## config.mk

```make
export PLATFORM = ihp-sg13g2
export DESIGN_NAME = mbt_scan_ctrl
export DESIGN_NICKNAME = d
export VERILOG_FILES = /design/src/rtl/mbt_scan_ctrl.sv
export SDC_FILE = /design/constraint.sdc
export NUM_CORES = 1
export LEC_CHECK = 0
export ABC_CLOCK_PERIOD_IN_PS = 3300
export BUFFER_PORTS_ARGS = -buffer_cell sg13g2_buf_1
export CORE_UTILIZATION = 40
export DETAILED_ROUTE_END_ITERATION = 8
export GPL_TIMING_DRIVEN = 0
export PLACE_DENSITY_LB_ADDON = 0.12
export RECOVER_POWER = 100
export SKIP_LAST_GASP = 1
export SYNTH_ARGS = -nofsm -noshare
export SYNTH_HDL_FRONTEND = slang
export SYNTH_SLANG_ARGS = --single-unit
```

## constraint.sdc

```tcl
create_clock -name clk -period 3.3 [get_ports clk]
set_input_delay 0.825 -clock clk [delete_from_list [all_inputs] [get_ports clk]]
set_output_delay 0.825 -clock clk [all_outputs]
set_load 0.005 [all_outputs]
```

## src/rtl/mbt_scan_ctrl.sv

```systemverilog
// rtl/mbt_scan_ctrl.sv - frame scan initiator for the Mandelbrot iteration ALU
// Walks the pixel grid, restarts the ALU per pixel and writes iteration counts to the frame buffer.
module mbt_scan_ctrl #(
    parameter int          H_RES    = 320,
    parameter int          V_RES    = 240,
    parameter int          ADDR_W   = 17,
    parameter logic [15:0] X_MIN    = 16'hF800,
    parameter logic [15:0] Y_MAX    = 16'h04B0,
    parameter logic [6:0]  MAX_ITER = 7'd99,
    parameter logic [7:0]  TIMEOUT  = 8'd255
) (
    input  logic              clk,
    input  logic              rst,
    input  logic              frame_start,
    input  logic [1:0]        zoom,
    output logic              alu_rst,
    output logic              alu_start,
    output logic [15:0]       c_real,
    output logic [15:0]       c_img,
    input  logic              alu_valid,
    input  logic [6:0]        alu_iter,
    output logic              fb_we,
    output logic [ADDR_W-1:0] fb_addr,
    output logic [6:0]        fb_data,
    output logic              busy,
    output logic              frame_done,
    output logic              timeout_err
);

    localparam logic [2:0] S_IDLE   = 3'd0;
    localparam logic [2:0] S_ARST   = 3'd1;
    localparam logic [2:0] S_ASTART = 3'd2;
    localparam logic [2:0] S_WAIT   = 3'd3;
    localparam logic [2:0] S_WRITE  = 3'd4;
    localparam logic [2:0] S_DONE   = 3'd5;

    logic [2:0]  state;
    logic [15:0] step;
    logic [15:0] x;
    logic [15:0] y;
    logic [7:0]  wdog;
    logic        last_col;
    logic        last_row;

    assign last_col = (x == 16'(H_RES - 1));
    assign last_row = (y == 16'(V_RES - 1));

    always_ff @(posedge clk) begin
        if (rst) begin
            state       <= S_IDLE;
            step        <= '0;
            x           <= '0;
            y           <= '0;
            wdog        <= '0;
            alu_rst     <= 1'b0;
            alu_start   <= 1'b0;
            c_real      <= '0;
            c_img       <= '0;
            fb_we       <= 1'b0;
            fb_addr     <= '0;
            fb_data     <= '0;
            busy        <= 1'b0;
            frame_done  <= 1'b0;
            timeout_err <= 1'b0;
        end else begin
            alu_rst    <= 1'b0;
            alu_start  <= 1'b0;
            fb_we      <= 1'b0;
            frame_done <= 1'b0;
            case (state)
                S_IDLE: begin
                    if (frame_start) begin
                        step        <= 16'h0008 >> zoom;
                        x           <= '0;
                        y           <= '0;
                        fb_addr     <= '0;
                        c_real      <= X_MIN;
                        c_img       <= Y_MAX;
                        busy        <= 1'b1;
                        timeout_err <= 1'b0;
                        alu_rst     <= 1'b1;
                        state       <= S_ARST;
                    end
                end
                S_ARST: begin
                    alu_start <= 1'b1;
                    state     <= S_ASTART;
                end
                S_ASTART: begin
                    wdog  <= '0;
                    state <= S_WAIT;
                end
                S_WAIT: begin
                    // A valid arriving on the expiry cycle still wins over the watchdog.
                    if (alu_valid) begin
                        fb_data <= alu_iter;
                        fb_we   <= 1'b1;
                        state   <= S_WRITE;
                    end else if (wdog == TIMEOUT) begin
                        fb_data     <= MAX_ITER;
                        timeout_err <= 1'b1;
                        fb_we       <= 1'b1;
                        state       <= S_WRITE;
                    end else begin
                        wdog <= wdog + 8'd1;
                    end
                end
                S_WRITE: begin
                    if (last_col && last_row) begin
                        frame_done <= 1'b1;
                        busy       <= 1'b0;
                        state      <= S_DONE;
                    end else begin
                        if (last_col) begin
                            x      <= '0;
                            y      <= y + 16'd1;
                            c_real <= X_MIN;
                            c_img  <= c_img - step;
                        end else begin
                            x      <= x + 16'd1;
                            c_real <= c_real + step;
                        end
                        fb_addr <= fb_addr + ADDR_W'(1);
                        alu_rst <= 1'b1;
                        state   <= S_ARST;
                    end
                end
                S_DONE: begin
                    state <= S_IDLE;
                end
                default: begin
                    state <= S_IDLE;
                end
            endcase
        end
    end

endmodule
```

==> flow_summary.ini, run 1 <==
[outcome]
outcome = finished with violations
violations = fanout limit

[setup_path]
crit_buf_inv = 11
reg2reg_depth = 15
arrival_ns = 2.84
worstPathRequired_ns = 3.47
timing.rr.start = state[1]
critPathCaptureType = flop
crit_type = reg -> reg
cp_max_fo = 8
path_common_cell = buf_1
r2r_slack_ns = 0.63
reg2reg_to = fb_addr[9]
cpLargestDelayFamily = buffers and inverters
worstSetupStartpointType = flop
slowest_delay_ns = 0.29
crit_path_cell_trace = dlygate4sd2_1, buf_1, nor2_1, nand3b_1, buf_1, buf_1, buf_1, nand2_1, buf_1, buf_1, buf_1, buf_1, buf_1, buf_1, a21oi_1
worst_path_max_delay_cell = buf_1

[clock_tree]
clockRootBuffer = buf_8
cts_setup_buffers = 0
cts_buffers = 17
cts_resized = 0
cts_tree = built
cts_buffer_depth = 2
clk_pin_slew_ns = 0.03
h-tree-depth = 4
cts.sinks = 109
cts_hold_buf = 0
clock_latency_ns = 0.31

[hold_path]
min_path_cells = 2
min_to = wdog[7]
hold_start = wdog[7]
hold_path_class = reg -> reg

[timing]
skew_ns = 0.01133
holdWs_ns = 0.3077
slew_viol_final = 0
rsz0062_at_grt = false
relSlewSlack = 0.7910
final.setup.tns_ns = 0
worst_pin_slew_ns = 0.5241
layout_setup_ws_ns = 0.6252
fmax_ghz = 0.3739
timing.final.crit_period_ns = 2.675
setup_violations = 0
fin_crit_sh = 0.8105
drv_fanout = 1
finalHoldViolCount = 0

[power]
power_leakage_uw = 0.9271
cellPowerDensity_mw_per_mm2 = 232.0
p_int_uw = 2617
pwr-share-seq = 0.583
p_switching_uw = 530.0
peakVddDrop_uv = 5675
pwr-share-comb = 0.066
switching_share = 0.1684
pwr-share-clk = 0.351

[yosys]
ys_ff_latch = 109
yosys.area.top_type_share = 0.4716
synth.distinct_cells = 35
synthTopCellsByCount = 109 x dfrbpq_1, 83 x nor2_1, 56 x a21oi_1, 46 x nand3_1, 43 x inv_1
synth_top_area_cell = dfrbpq_1
synth_area_sq_mm = 0.01132
ys_warn_count = 1
synth.area.top_cells = dfrbpq_1 47%, nor2_1 5.3%, a21oi_1 4.5%, nand3_1 3.7%, o21ai_1 2.6%
synth_area_per_cell_sq_um = 15.73
synth_most_common_cell = dfrbpq_1
synth_cells = 720
ys_seq_area_frac = 0.4716
synth_top_flop_cell = dfrbpq_1

[floorplan]
nWellTaps = 0
fp-row-count = 44
num_io_pins = 75
die_h_um = 203.3
start_util = 0.4064
die_w_um = 203.3
die_area_sq_mm = 0.04131
core_sq_mm = 0.02786

[placed_design]
globalplace.congestion = 0.4882
pre_cts_ws_ns = 0.4428
hpwl_um = 18600
buffer_ports.inserted = 73

[global_route]
grt_pass1_vias = 5598
grt_remaining_overflow = 0
grt_util_all_layers = 0.07810
antenna_found_initial = 0
grt_max_degree = 17
grt_pass1_wl_um = 36800

[drt]
wl_per_cell_um = 24.49
drt_first_pass_iters = 4
via_count = 5454
ant_nets = 0
drt_iter0_drc = 276
wl_um = 23360
drt-vias-per-instance = 5.717
drc = 0

[final_layout]
final_util = 0.4870
final_layout_size_suffix_gt1_frac = 0.03669
regArea_sq_mm = 0.005340
n_fill_cell = 1736
diodes = 0
multi_input_area_sq_mm = 0.005222
nets = 966
syn_to_final_growth_pct = 19.82

[run]
drv_cap = 0
## per-stage QoR
step	total power (uW)	instance area (sq um)	std cells
after detailed placement	2067	12880	934
after global placement	2050	12640	901
after CTS	3187	13640	954
after floorplan	1983	12110	828
after global routing	3254	13570	954
final	3147	13570	954
## state kept, by name, indices dropped and copies added, names as in the netlist
signal,cells
c_img,16
c_real,16
alu_start,1
fb_addr,17
state,3
x,16
fb_data,7
alu_rst,1
step,4
timeout_err,1
frame_done,1
fb_we,1
y,16
busy,1
wdog,8
## metal layers
layer   up-vias  global-route usage  routed length (um)
Metal2     2404              0.1934               12300
Metal5        -                   0                   0
Metal3       80              0.1251               10410
Metal1     2970                   -                   -
Metal4        0            0.001403                 645
## worst min-delay path, delay by kind of cell, from the launching register on
kind / cells / cell delay, ns
DFF: 1 / 0.18
and+or+nand+nor: 2 / 0.09
## cells by family after synthesis
kind of cell / count (synthesis) / share of synthesized area
AO/OA/AOI/OAI: 140 / 0.1301
XOR/XNOR: 28 / 0.03589
buffers and inverters: 96 / 0.06377
flip-flops: 109 / 0.4716
multiplexers: 12 / 0.01923
other: 1 / 0.0006409
AND/OR/NAND/NOR: 334 / 0.2788
## how the worst max path moves through the flow
| stage | startpoint | end | slack (ns) | depth (start not counted) |
|---|---|---|---|---|
| after floorplan | frame_start | fb_addr[9] | 1.45 | 8 |
| after global placement | frame_start | fb_addr[14] | 0.90 | 9 |
| after detailed placement | frame_start | fb_addr[4] | 0.44 | 13 |
| after CTS | frame_start | x[5] | 0.76 | 13 |
| after global routing | state[1] | x[5] | 0.32 | 15 |
| final | state[1] | fb_addr[9] | 0.63 | 15 |
## layout by cell type, fill, tap and decap left out
| cell type | n |
|---|---|
| nand2b_1 | 16 |
| and4_1 | 17 |
| buf_1 | 145 |
| nor4_2 | 2 |
| buf_4 | 3 |
| a221oi_1 | 19 |
| inv_1 | 46 |
| dfrbpq_1 | 109 |
| nor2b_1 | 9 |
| mux2_1 | 12 |
| nand2_1 | 36 |
| nand4_1 | 14 |
| or4_1 | 3 |
| nor3_2 | 2 |
| a21oi_1 | 58 |
| xnor2_1 | 15 |
| o21ai_1 | 33 |
| nor3_1 | 22 |
| dlygate4sd2_1 | 1 |
| nor4_1 | 15 |
| nand3b_1 | 17 |
| a22oi_1 | 11 |
| or2_1 | 4 |
| or3_1 | 8 |
| nand3_1 | 46 |
| a21o_1 | 19 |
| nor2_1 | 84 |
| buf_16 | 16 |
| and3_1 | 8 |
| nand2_2 | 1 |
| buf_8 | 2 |
| buf_2 | 9 |
| and2_1 | 30 |
| tiehi | 109 |
| xor2_1 | 13 |
## power groups by stage
stage	combinational [uW]	clock, uW	sequential [uW]
2_1_floorplan	135	0	1850
3_3_place_gp	199	0	1850
3_5_place_dp	216	0	1850
4_1_cts	217	1140	1830
5_1_grt	237	1180	1830
6_report	208	1110	1830
## final cells by class
class,count,area share
clock inverters,3,0.001204
multi-input cells,514,0.3849
plain buffers,53,0.03290
flip-flops and latches,109,0.3936
inverters,43,0.01725
tie cells,109,0.05830
repair buffers,106,0.05670
clock buffers,17,0.05523
Power figures use the tool's default switching activity.
==> inputs of run 2 (changes only) <==
--- a/config.mk
+++ b/config.mk
@@ -5,7 +5,7 @@
 export SDC_FILE = /design/constraint.sdc
 export NUM_CORES = 1
 export LEC_CHECK = 0
-export ABC_CLOCK_PERIOD_IN_PS = 3300
+export ABC_CLOCK_PERIOD_IN_PS = 2600
 export BUFFER_PORTS_ARGS = -buffer_cell sg13g2_buf_1
 export CORE_UTILIZATION = 40
 export DETAILED_ROUTE_END_ITERATION = 8
==> constraint.sdc (replaced) <==
create_clock -name clk -period 2.6 [get_ports clk]
set_input_delay 0.65 -clock clk [delete_from_list [all_inputs] [get_ports clk]]
set_output_delay 0.65 -clock clk [all_outputs]
set_load 0.005 [all_outputs]
==> run 2 against run 1 <==
Against the previous run: the flow still finishes with violations (fanout limit); critical path depth is the same; final area increased by 0.16%; hold slack is essentially flat; register-to-register slack got worse by 0.33 ns; clock power rose by 26%.
==> flow_summary.ini, run 2 (synthesis results as in run 1) <==
[setup_path]
crit_type = reg -> reg
critPathCaptureType = flop
reg2reg_to = fb_addr[9]
reg2reg_depth = 15
slowest_delay_ns = 0.22
crit_buf_inv = 11
crit_path_cell_trace = buf_4, buf_1, nor2_2, nand3b_1, buf_1, buf_1, buf_1, nand2_1, buf_1, buf_1, buf_2, buf_1, buf_1, buf_2, a21oi_1
timing.rr.start = state[1]
cpLargestDelayFamily = buffers and inverters
r2r_slack_ns = 0.30
worstSetupStartpointType = flop
worstSetupPathDepth = 15
worst_path_max_delay_cell = buf_1
path_common_cell = buf_1
worstPathRequired_ns = 2.78
cp_max_fo = 8
setup.worst_path.start = state[1]
arrival_ns = 2.48
cp-endpoint = fb_addr[9]

[global_route]
grt_pass1_vias = 5598
grt_pass1_wl_um = 36800
grt_remaining_overflow = 0
grt_util_all_layers = 0.07810
grt_max_degree = 17
antenna_found_initial = 0

[timing]
setup_violations = 0
skew_ns = 0.02104
relSlewSlack = 0.8096
timing.final.crit_period_ns = 2.304
slew_viol_final = 0
layout_setup_ws_ns = 0.2960
drv_fanout = 1
fin_crit_sh = 0.8862
final.setup.tns_ns = 0
fmax_ghz = 0.4340
worst_pin_slew_ns = 0.4773
rsz0062_at_grt = false
finalHoldViolCount = 0

[clock_tree]
cts_buffers = 17
cts_setup_buffers = 0
cts_tree = built
clockRootBuffer = buf_8
cts.sinks = 109
clk_pin_slew_ns = 0.03
h-tree-depth = 4
cts_buffer_depth = 2
clock_latency_ns = 0.31

[power]
cellPowerDensity_mw_per_mm2 = 294.2
peakVddDrop_uv = 6914
power_leakage_uw = 0.9263

[floorplan]
fp-row-count = 44
nWellTaps = 0
core_sq_mm = 0.02786
die_w_um = 203.3
die_area_sq_mm = 0.04131
die_h_um = 203.3
start_util = 0.4064
num_io_pins = 75

[drt]
wl_metal4_um = 850
wl_per_cell_um = 24.40
metal3WireLength_um = 10300
drc = 0
drt-metal2-wl_um = 12060
drt_first_pass_iters = 4
ant_nets = 0
wl_um = 23280
via_count = 5427
drt-vias-per-instance = 5.689
drt_iter0_drc = 271

[run]
drv_cap = 0

[outcome]
outcome = finished with violations
violations = fanout limit

[final_layout]
nets = 966
final_cells = 954
diodes = 0
largest_reg_flops = 17
mostFrequentLayoutCells = 144 x buf_1, 109 x dfrbpq_1, 109 x tiehi
n_fill_cell = 1732
syn_to_final_growth_pct = 20.01
top_register = fb_addr
final_common_cell = buf_1
final_layout_size_suffix_gt1_frac = 0.04088
final_util = 0.4878

[placed_design]
dpl.cell_count = 934
hpwl_um = 18600
pre_cts_ws_ns = -0.08216
globalplace.congestion = 0.4882
buffer_ports.inserted = 73

[hold_path]
hold_path_class = reg -> reg
## run 2: cell type report
cell class              instances  area, sq um  area share
inverters                      43        234.1     0.01722
flip-flops and latches        109         5340      0.3929
multi-input cells             514         5242      0.3857
clock buffers                  17        749.3     0.05514
tie cells                     109        791.1     0.05821
plain buffers                  53        446.3     0.03284
clock inverters                 3        16.33    0.001202
repair buffers                106        771.1     0.05674
## run 2: metrics by stage
stage / instance area (sq um) / total power (uW) / hold WS [ns]
3_3_place_gp: 12640 / 2602 / 0.2963
2_1_floorplan: 12110 / 2517 / 0.2821
5_1_grt: 13590 / 4133 / 0.3299
3_5_place_dp: 12880 / 2623 / 0.3014
4_1_cts: 13640 / 4045 / 0.3111
6_report: 13590 / 3998 / 0.3077
## run 2: timing repair
item / 4_1_cts / 5_1_grt
hold buffers: 0 / 0
setup endpoints to repair: 0 / 7
resized for setup: 0 / 1
## run 2: metal layers
metal	global-route usage	vias to the layer above	share of wire
Metal5	0	-	0.0026
Metal2	0.1934	2367	0.52
Metal1	-	2970	-
Metal4	0.001403	4	0.037
Metal3	0.1251	86	0.44
## run 2: worst min-delay path: stages (launching register included)
cell      delay [ns]
dfrbpq_1        0.18
nor2_1          0.06
nor2_1          0.03
## run 2: power breakdown
part           internal (uW)  total, uW  switching (uW)
registers               2310       2330            17.4
logic                   87.2        265             178
clock network            925       1400             478
total                   3320       4000             674
## run 2: how the worst min path moves through the flow
stage	startpoint	endpoint	slack (ns)	cells past startpoint
after global routing	fb_data[3]	fb_data[3]	0.33	2
after global placement	fb_data[0]	fb_data[0]	0.30	2
after CTS	wdog[7]	wdog[7]	0.31	2
after floorplan	wdog[7]	wdog[7]	0.28	2
final	wdog[7]	wdog[7]	0.31	2
after detailed placement	wdog[7]	wdog[7]	0.30	2
==> inputs of run 3 (changes only) <==
--- a/config.mk
+++ b/config.mk
@@ -5,6 +5,7 @@
 export SDC_FILE = /design/constraint.sdc
 export NUM_CORES = 1
 export LEC_CHECK = 0
+export ABC_AREA = 1
 export ABC_CLOCK_PERIOD_IN_PS = 2600
 export BUFFER_PORTS_ARGS = -buffer_cell sg13g2_buf_1
 export CORE_UTILIZATION = 40
==> run 3 against run 2 <==
Against the previous run: clock power about the same; sequential power increased by 9.4%; the run still ends with fanout limit unresolved; sequential share of layout area increased by 4.3 points; hold slack got worse by 0.013 ns; final area decreased by 9.8%.
==> flow_summary.ini, run 3 <==
[timing]
rsz0062_at_grt = false
slew_viol_final = 0
fmax_ghz = 0.4305
timing.final.crit_period_ns = 2.323
drv_fanout = 1
setup_violations = 0
layout_setup_ws_ns = 0.2772
relSlewSlack = 0.8731
skew_ns = 0.005589
fin_crit_sh = 0.8934
finalHoldViolCount = 0
worst_pin_slew_ns = 0.3183
final.setup.tns_ns = 0

[placed_design]
pre_cts_ws_ns = -0.06163
globalplace.congestion = 0.5403
buffer_ports.inserted = 74
hpwl_um = 16250

[floorplan]
nWellTaps = 0
core_sq_mm = 0.02455
num_io_pins = 75
fp-row-count = 41
die_area_sq_mm = 0.03757
start_util = 0.4110
die_w_um = 193.8
die_h_um = 193.8

[drt]
drt-vias-per-instance = 5.537
drc = 0
wl_metal4_um = 578
wl_um = 20530
drt-metal2-wl_um = 11270
via_count = 4956
drt_iter0_drc = 209
ant_nets = 0
wl_per_cell_um = 22.93
metal3WireLength_um = 8633
drt_first_pass_iters = 6

[yosys]
synth.distinct_cells = 32
synth_cells = 674
synth_top_area_cell = dfrbpq_1
synthTopCellsByCount = 109 x dfrbpq_1, 89 x nand2_1, 89 x nor2_1, 80 x inv_1, 57 x a21oi_1
synth_top_flop_cell = dfrbpq_1
ys_ff_latch = 109
ys_warn_count = 1
synth_area_per_cell_sq_um = 14.97
yosys.area.top_type_share = 0.5292
synth.area.top_cells = dfrbpq_1 53%, nand2_1 6.4%, nor2_1 6.4%, a21oi_1 5.1%, nor3_1 4.6%
synth_area_sq_mm = 0.01009
synth_most_common_cell = dfrbpq_1
ys_seq_area_frac = 0.5292

[setup_path]
worstSetupStartpointType = flop
cp_max_fo = 8
r2r_slack_ns = 0.28
worstPathRequired_ns = 2.78
arrival_ns = 2.50
reg2reg_to = x[10]
timing.rr.start = state[0]
critPathCaptureType = flop
crit_type = reg -> reg
reg2reg_depth = 15

[clock_tree]
cts_buffers = 17
cts.sinks = 109
clk_pin_slew_ns = 0.03
cts_hold_buf = 0
cts_buffer_depth = 2
cts_tree = built
clockRootBuffer = buf_8
h-tree-depth = 4
clock_latency_ns = 0.30

[global_route]
grt_max_degree = 17
grt_remaining_overflow = 0
antenna_found_initial = 0
grt_util_all_layers = 0.07603
grt_pass1_wl_um = 32230
grt_pass1_vias = 4961

[power]
cellPowerDensity_mw_per_mm2 = 396.7
power.total_uw = 4863
peakVddDrop_uv = 10540
power_leakage_uw = 0.8111

[final_layout]
top_register = fb_addr
final_layout_size_suffix_gt1_frac = 0.04358
largest_reg_flops = 17
n_fill_cell = 1489
final_util = 0.4994
regArea_sq_mm = 0.005340
mostFrequentLayoutCells = 109 x buf_1, 109 x dfrbpq_1, 109 x tiehi
multi_input_area_sq_mm = 0.004059
diodes = 0
nets = 907
syn_to_final_growth_pct = 21.51

[hold_path]
min_to = wdog[3]
min_path_cells = 2
hold_path_class = reg -> reg
hold_start = wdog[3]

[run]
drv_cap = 0

[outcome]
violations = fanout limit
outcome = finished with violations
==> run 3: changes by cell type after synthesis, sizes merged, moves of 14 or more <==
cell and delta:
a21o -17, nor2b +18, nand3 -18, nand2 +60, a221oi -14, and4 -17, and2 -24, nor3 +33
inv +43, buf -35, nor4 -14
==> run 3: metal layers <==
layer,global-route usage,share of wire,up-vias
Metal3,0.1160,0.42,101
Metal4,0.0005928,0.028,2
Metal5,0,0.0020,-
Metal1,-,-,2641
Metal2,0.1958,0.55,2212
==> run 3: worst max-delay path by stage <==
stage,startpoint,to,depth (start not counted)
after global routing,state[0],x[10],15
final,state[0],x[10],15
after detailed placement,frame_start,fb_addr[9],14
after global placement,frame_start,fb_addr[9],11
after floorplan,frame_start,x[10],12
after CTS,state[0],x[10],15
==> run 3: cells by family after synthesis <==
logic type / synth area share
flip-flops: 0.5292
buffers and inverters: 0.06438
other: 0.0007193
AND/OR/NAND/NOR: 0.2893
XOR/XNOR: 0.01582
AO/OA/AOI/OAI: 0.1005
==> run 3: worst max-delay path, cell delays in order, from the launching register on <==
cell and delay (ns):
dfrbpq_1 0.21, nor2_2 0.11, nand2_2 0.16, inv_2 0.08, buf_1 0.20, nor2_2 0.16, inv_4 0.05, buf_2 0.15
nand2_2 0.15, inv_2 0.08, buf_1 0.11, buf_1 0.20, buf_2 0.15, buf_1 0.20, o21ai_1 0.11, nor2_1 0.07
==> run 3: area by class of cell <==
class / count / share of cell area
buffer: 18 / 0.01080
tie: 109 / 0.06453
sequential: 109 / 0.4355
multi-input combinational: 460 / 0.3311
inverter: 86 / 0.04040
clock inverter: 3 / 0.001332
timing repair buffer: 93 / 0.05520
clock buffer: 17 / 0.06112
==> run 3: per-stage QoR <==
step	hold WS (ns)	cells	instance area, sq um
finish	0.2951	895	12260
global route	0.3170	895	12260
CTS	0.2988	895	12310
detailed placement	0.2880	875	11550
global placement	0.2853	856	11410
floorplan	0.2702	782	10870
==> run 3: repair_timing <==
item | 4_1_cts | 5_1_grt
gates resized for setup | 0 | 1
setup buffers | 0 | 0
endpoints found under the setup margin | 0 | 15
==> run 3: power by group <==
| part | internal (uW) | switching (uW) | total [uW] |
|---|---|---|---|
| clock | 926 | 482 | 1410 |
| combinational | 272 | 628 | 900 |
| sequential | 2480 | 78.8 | 2550 |
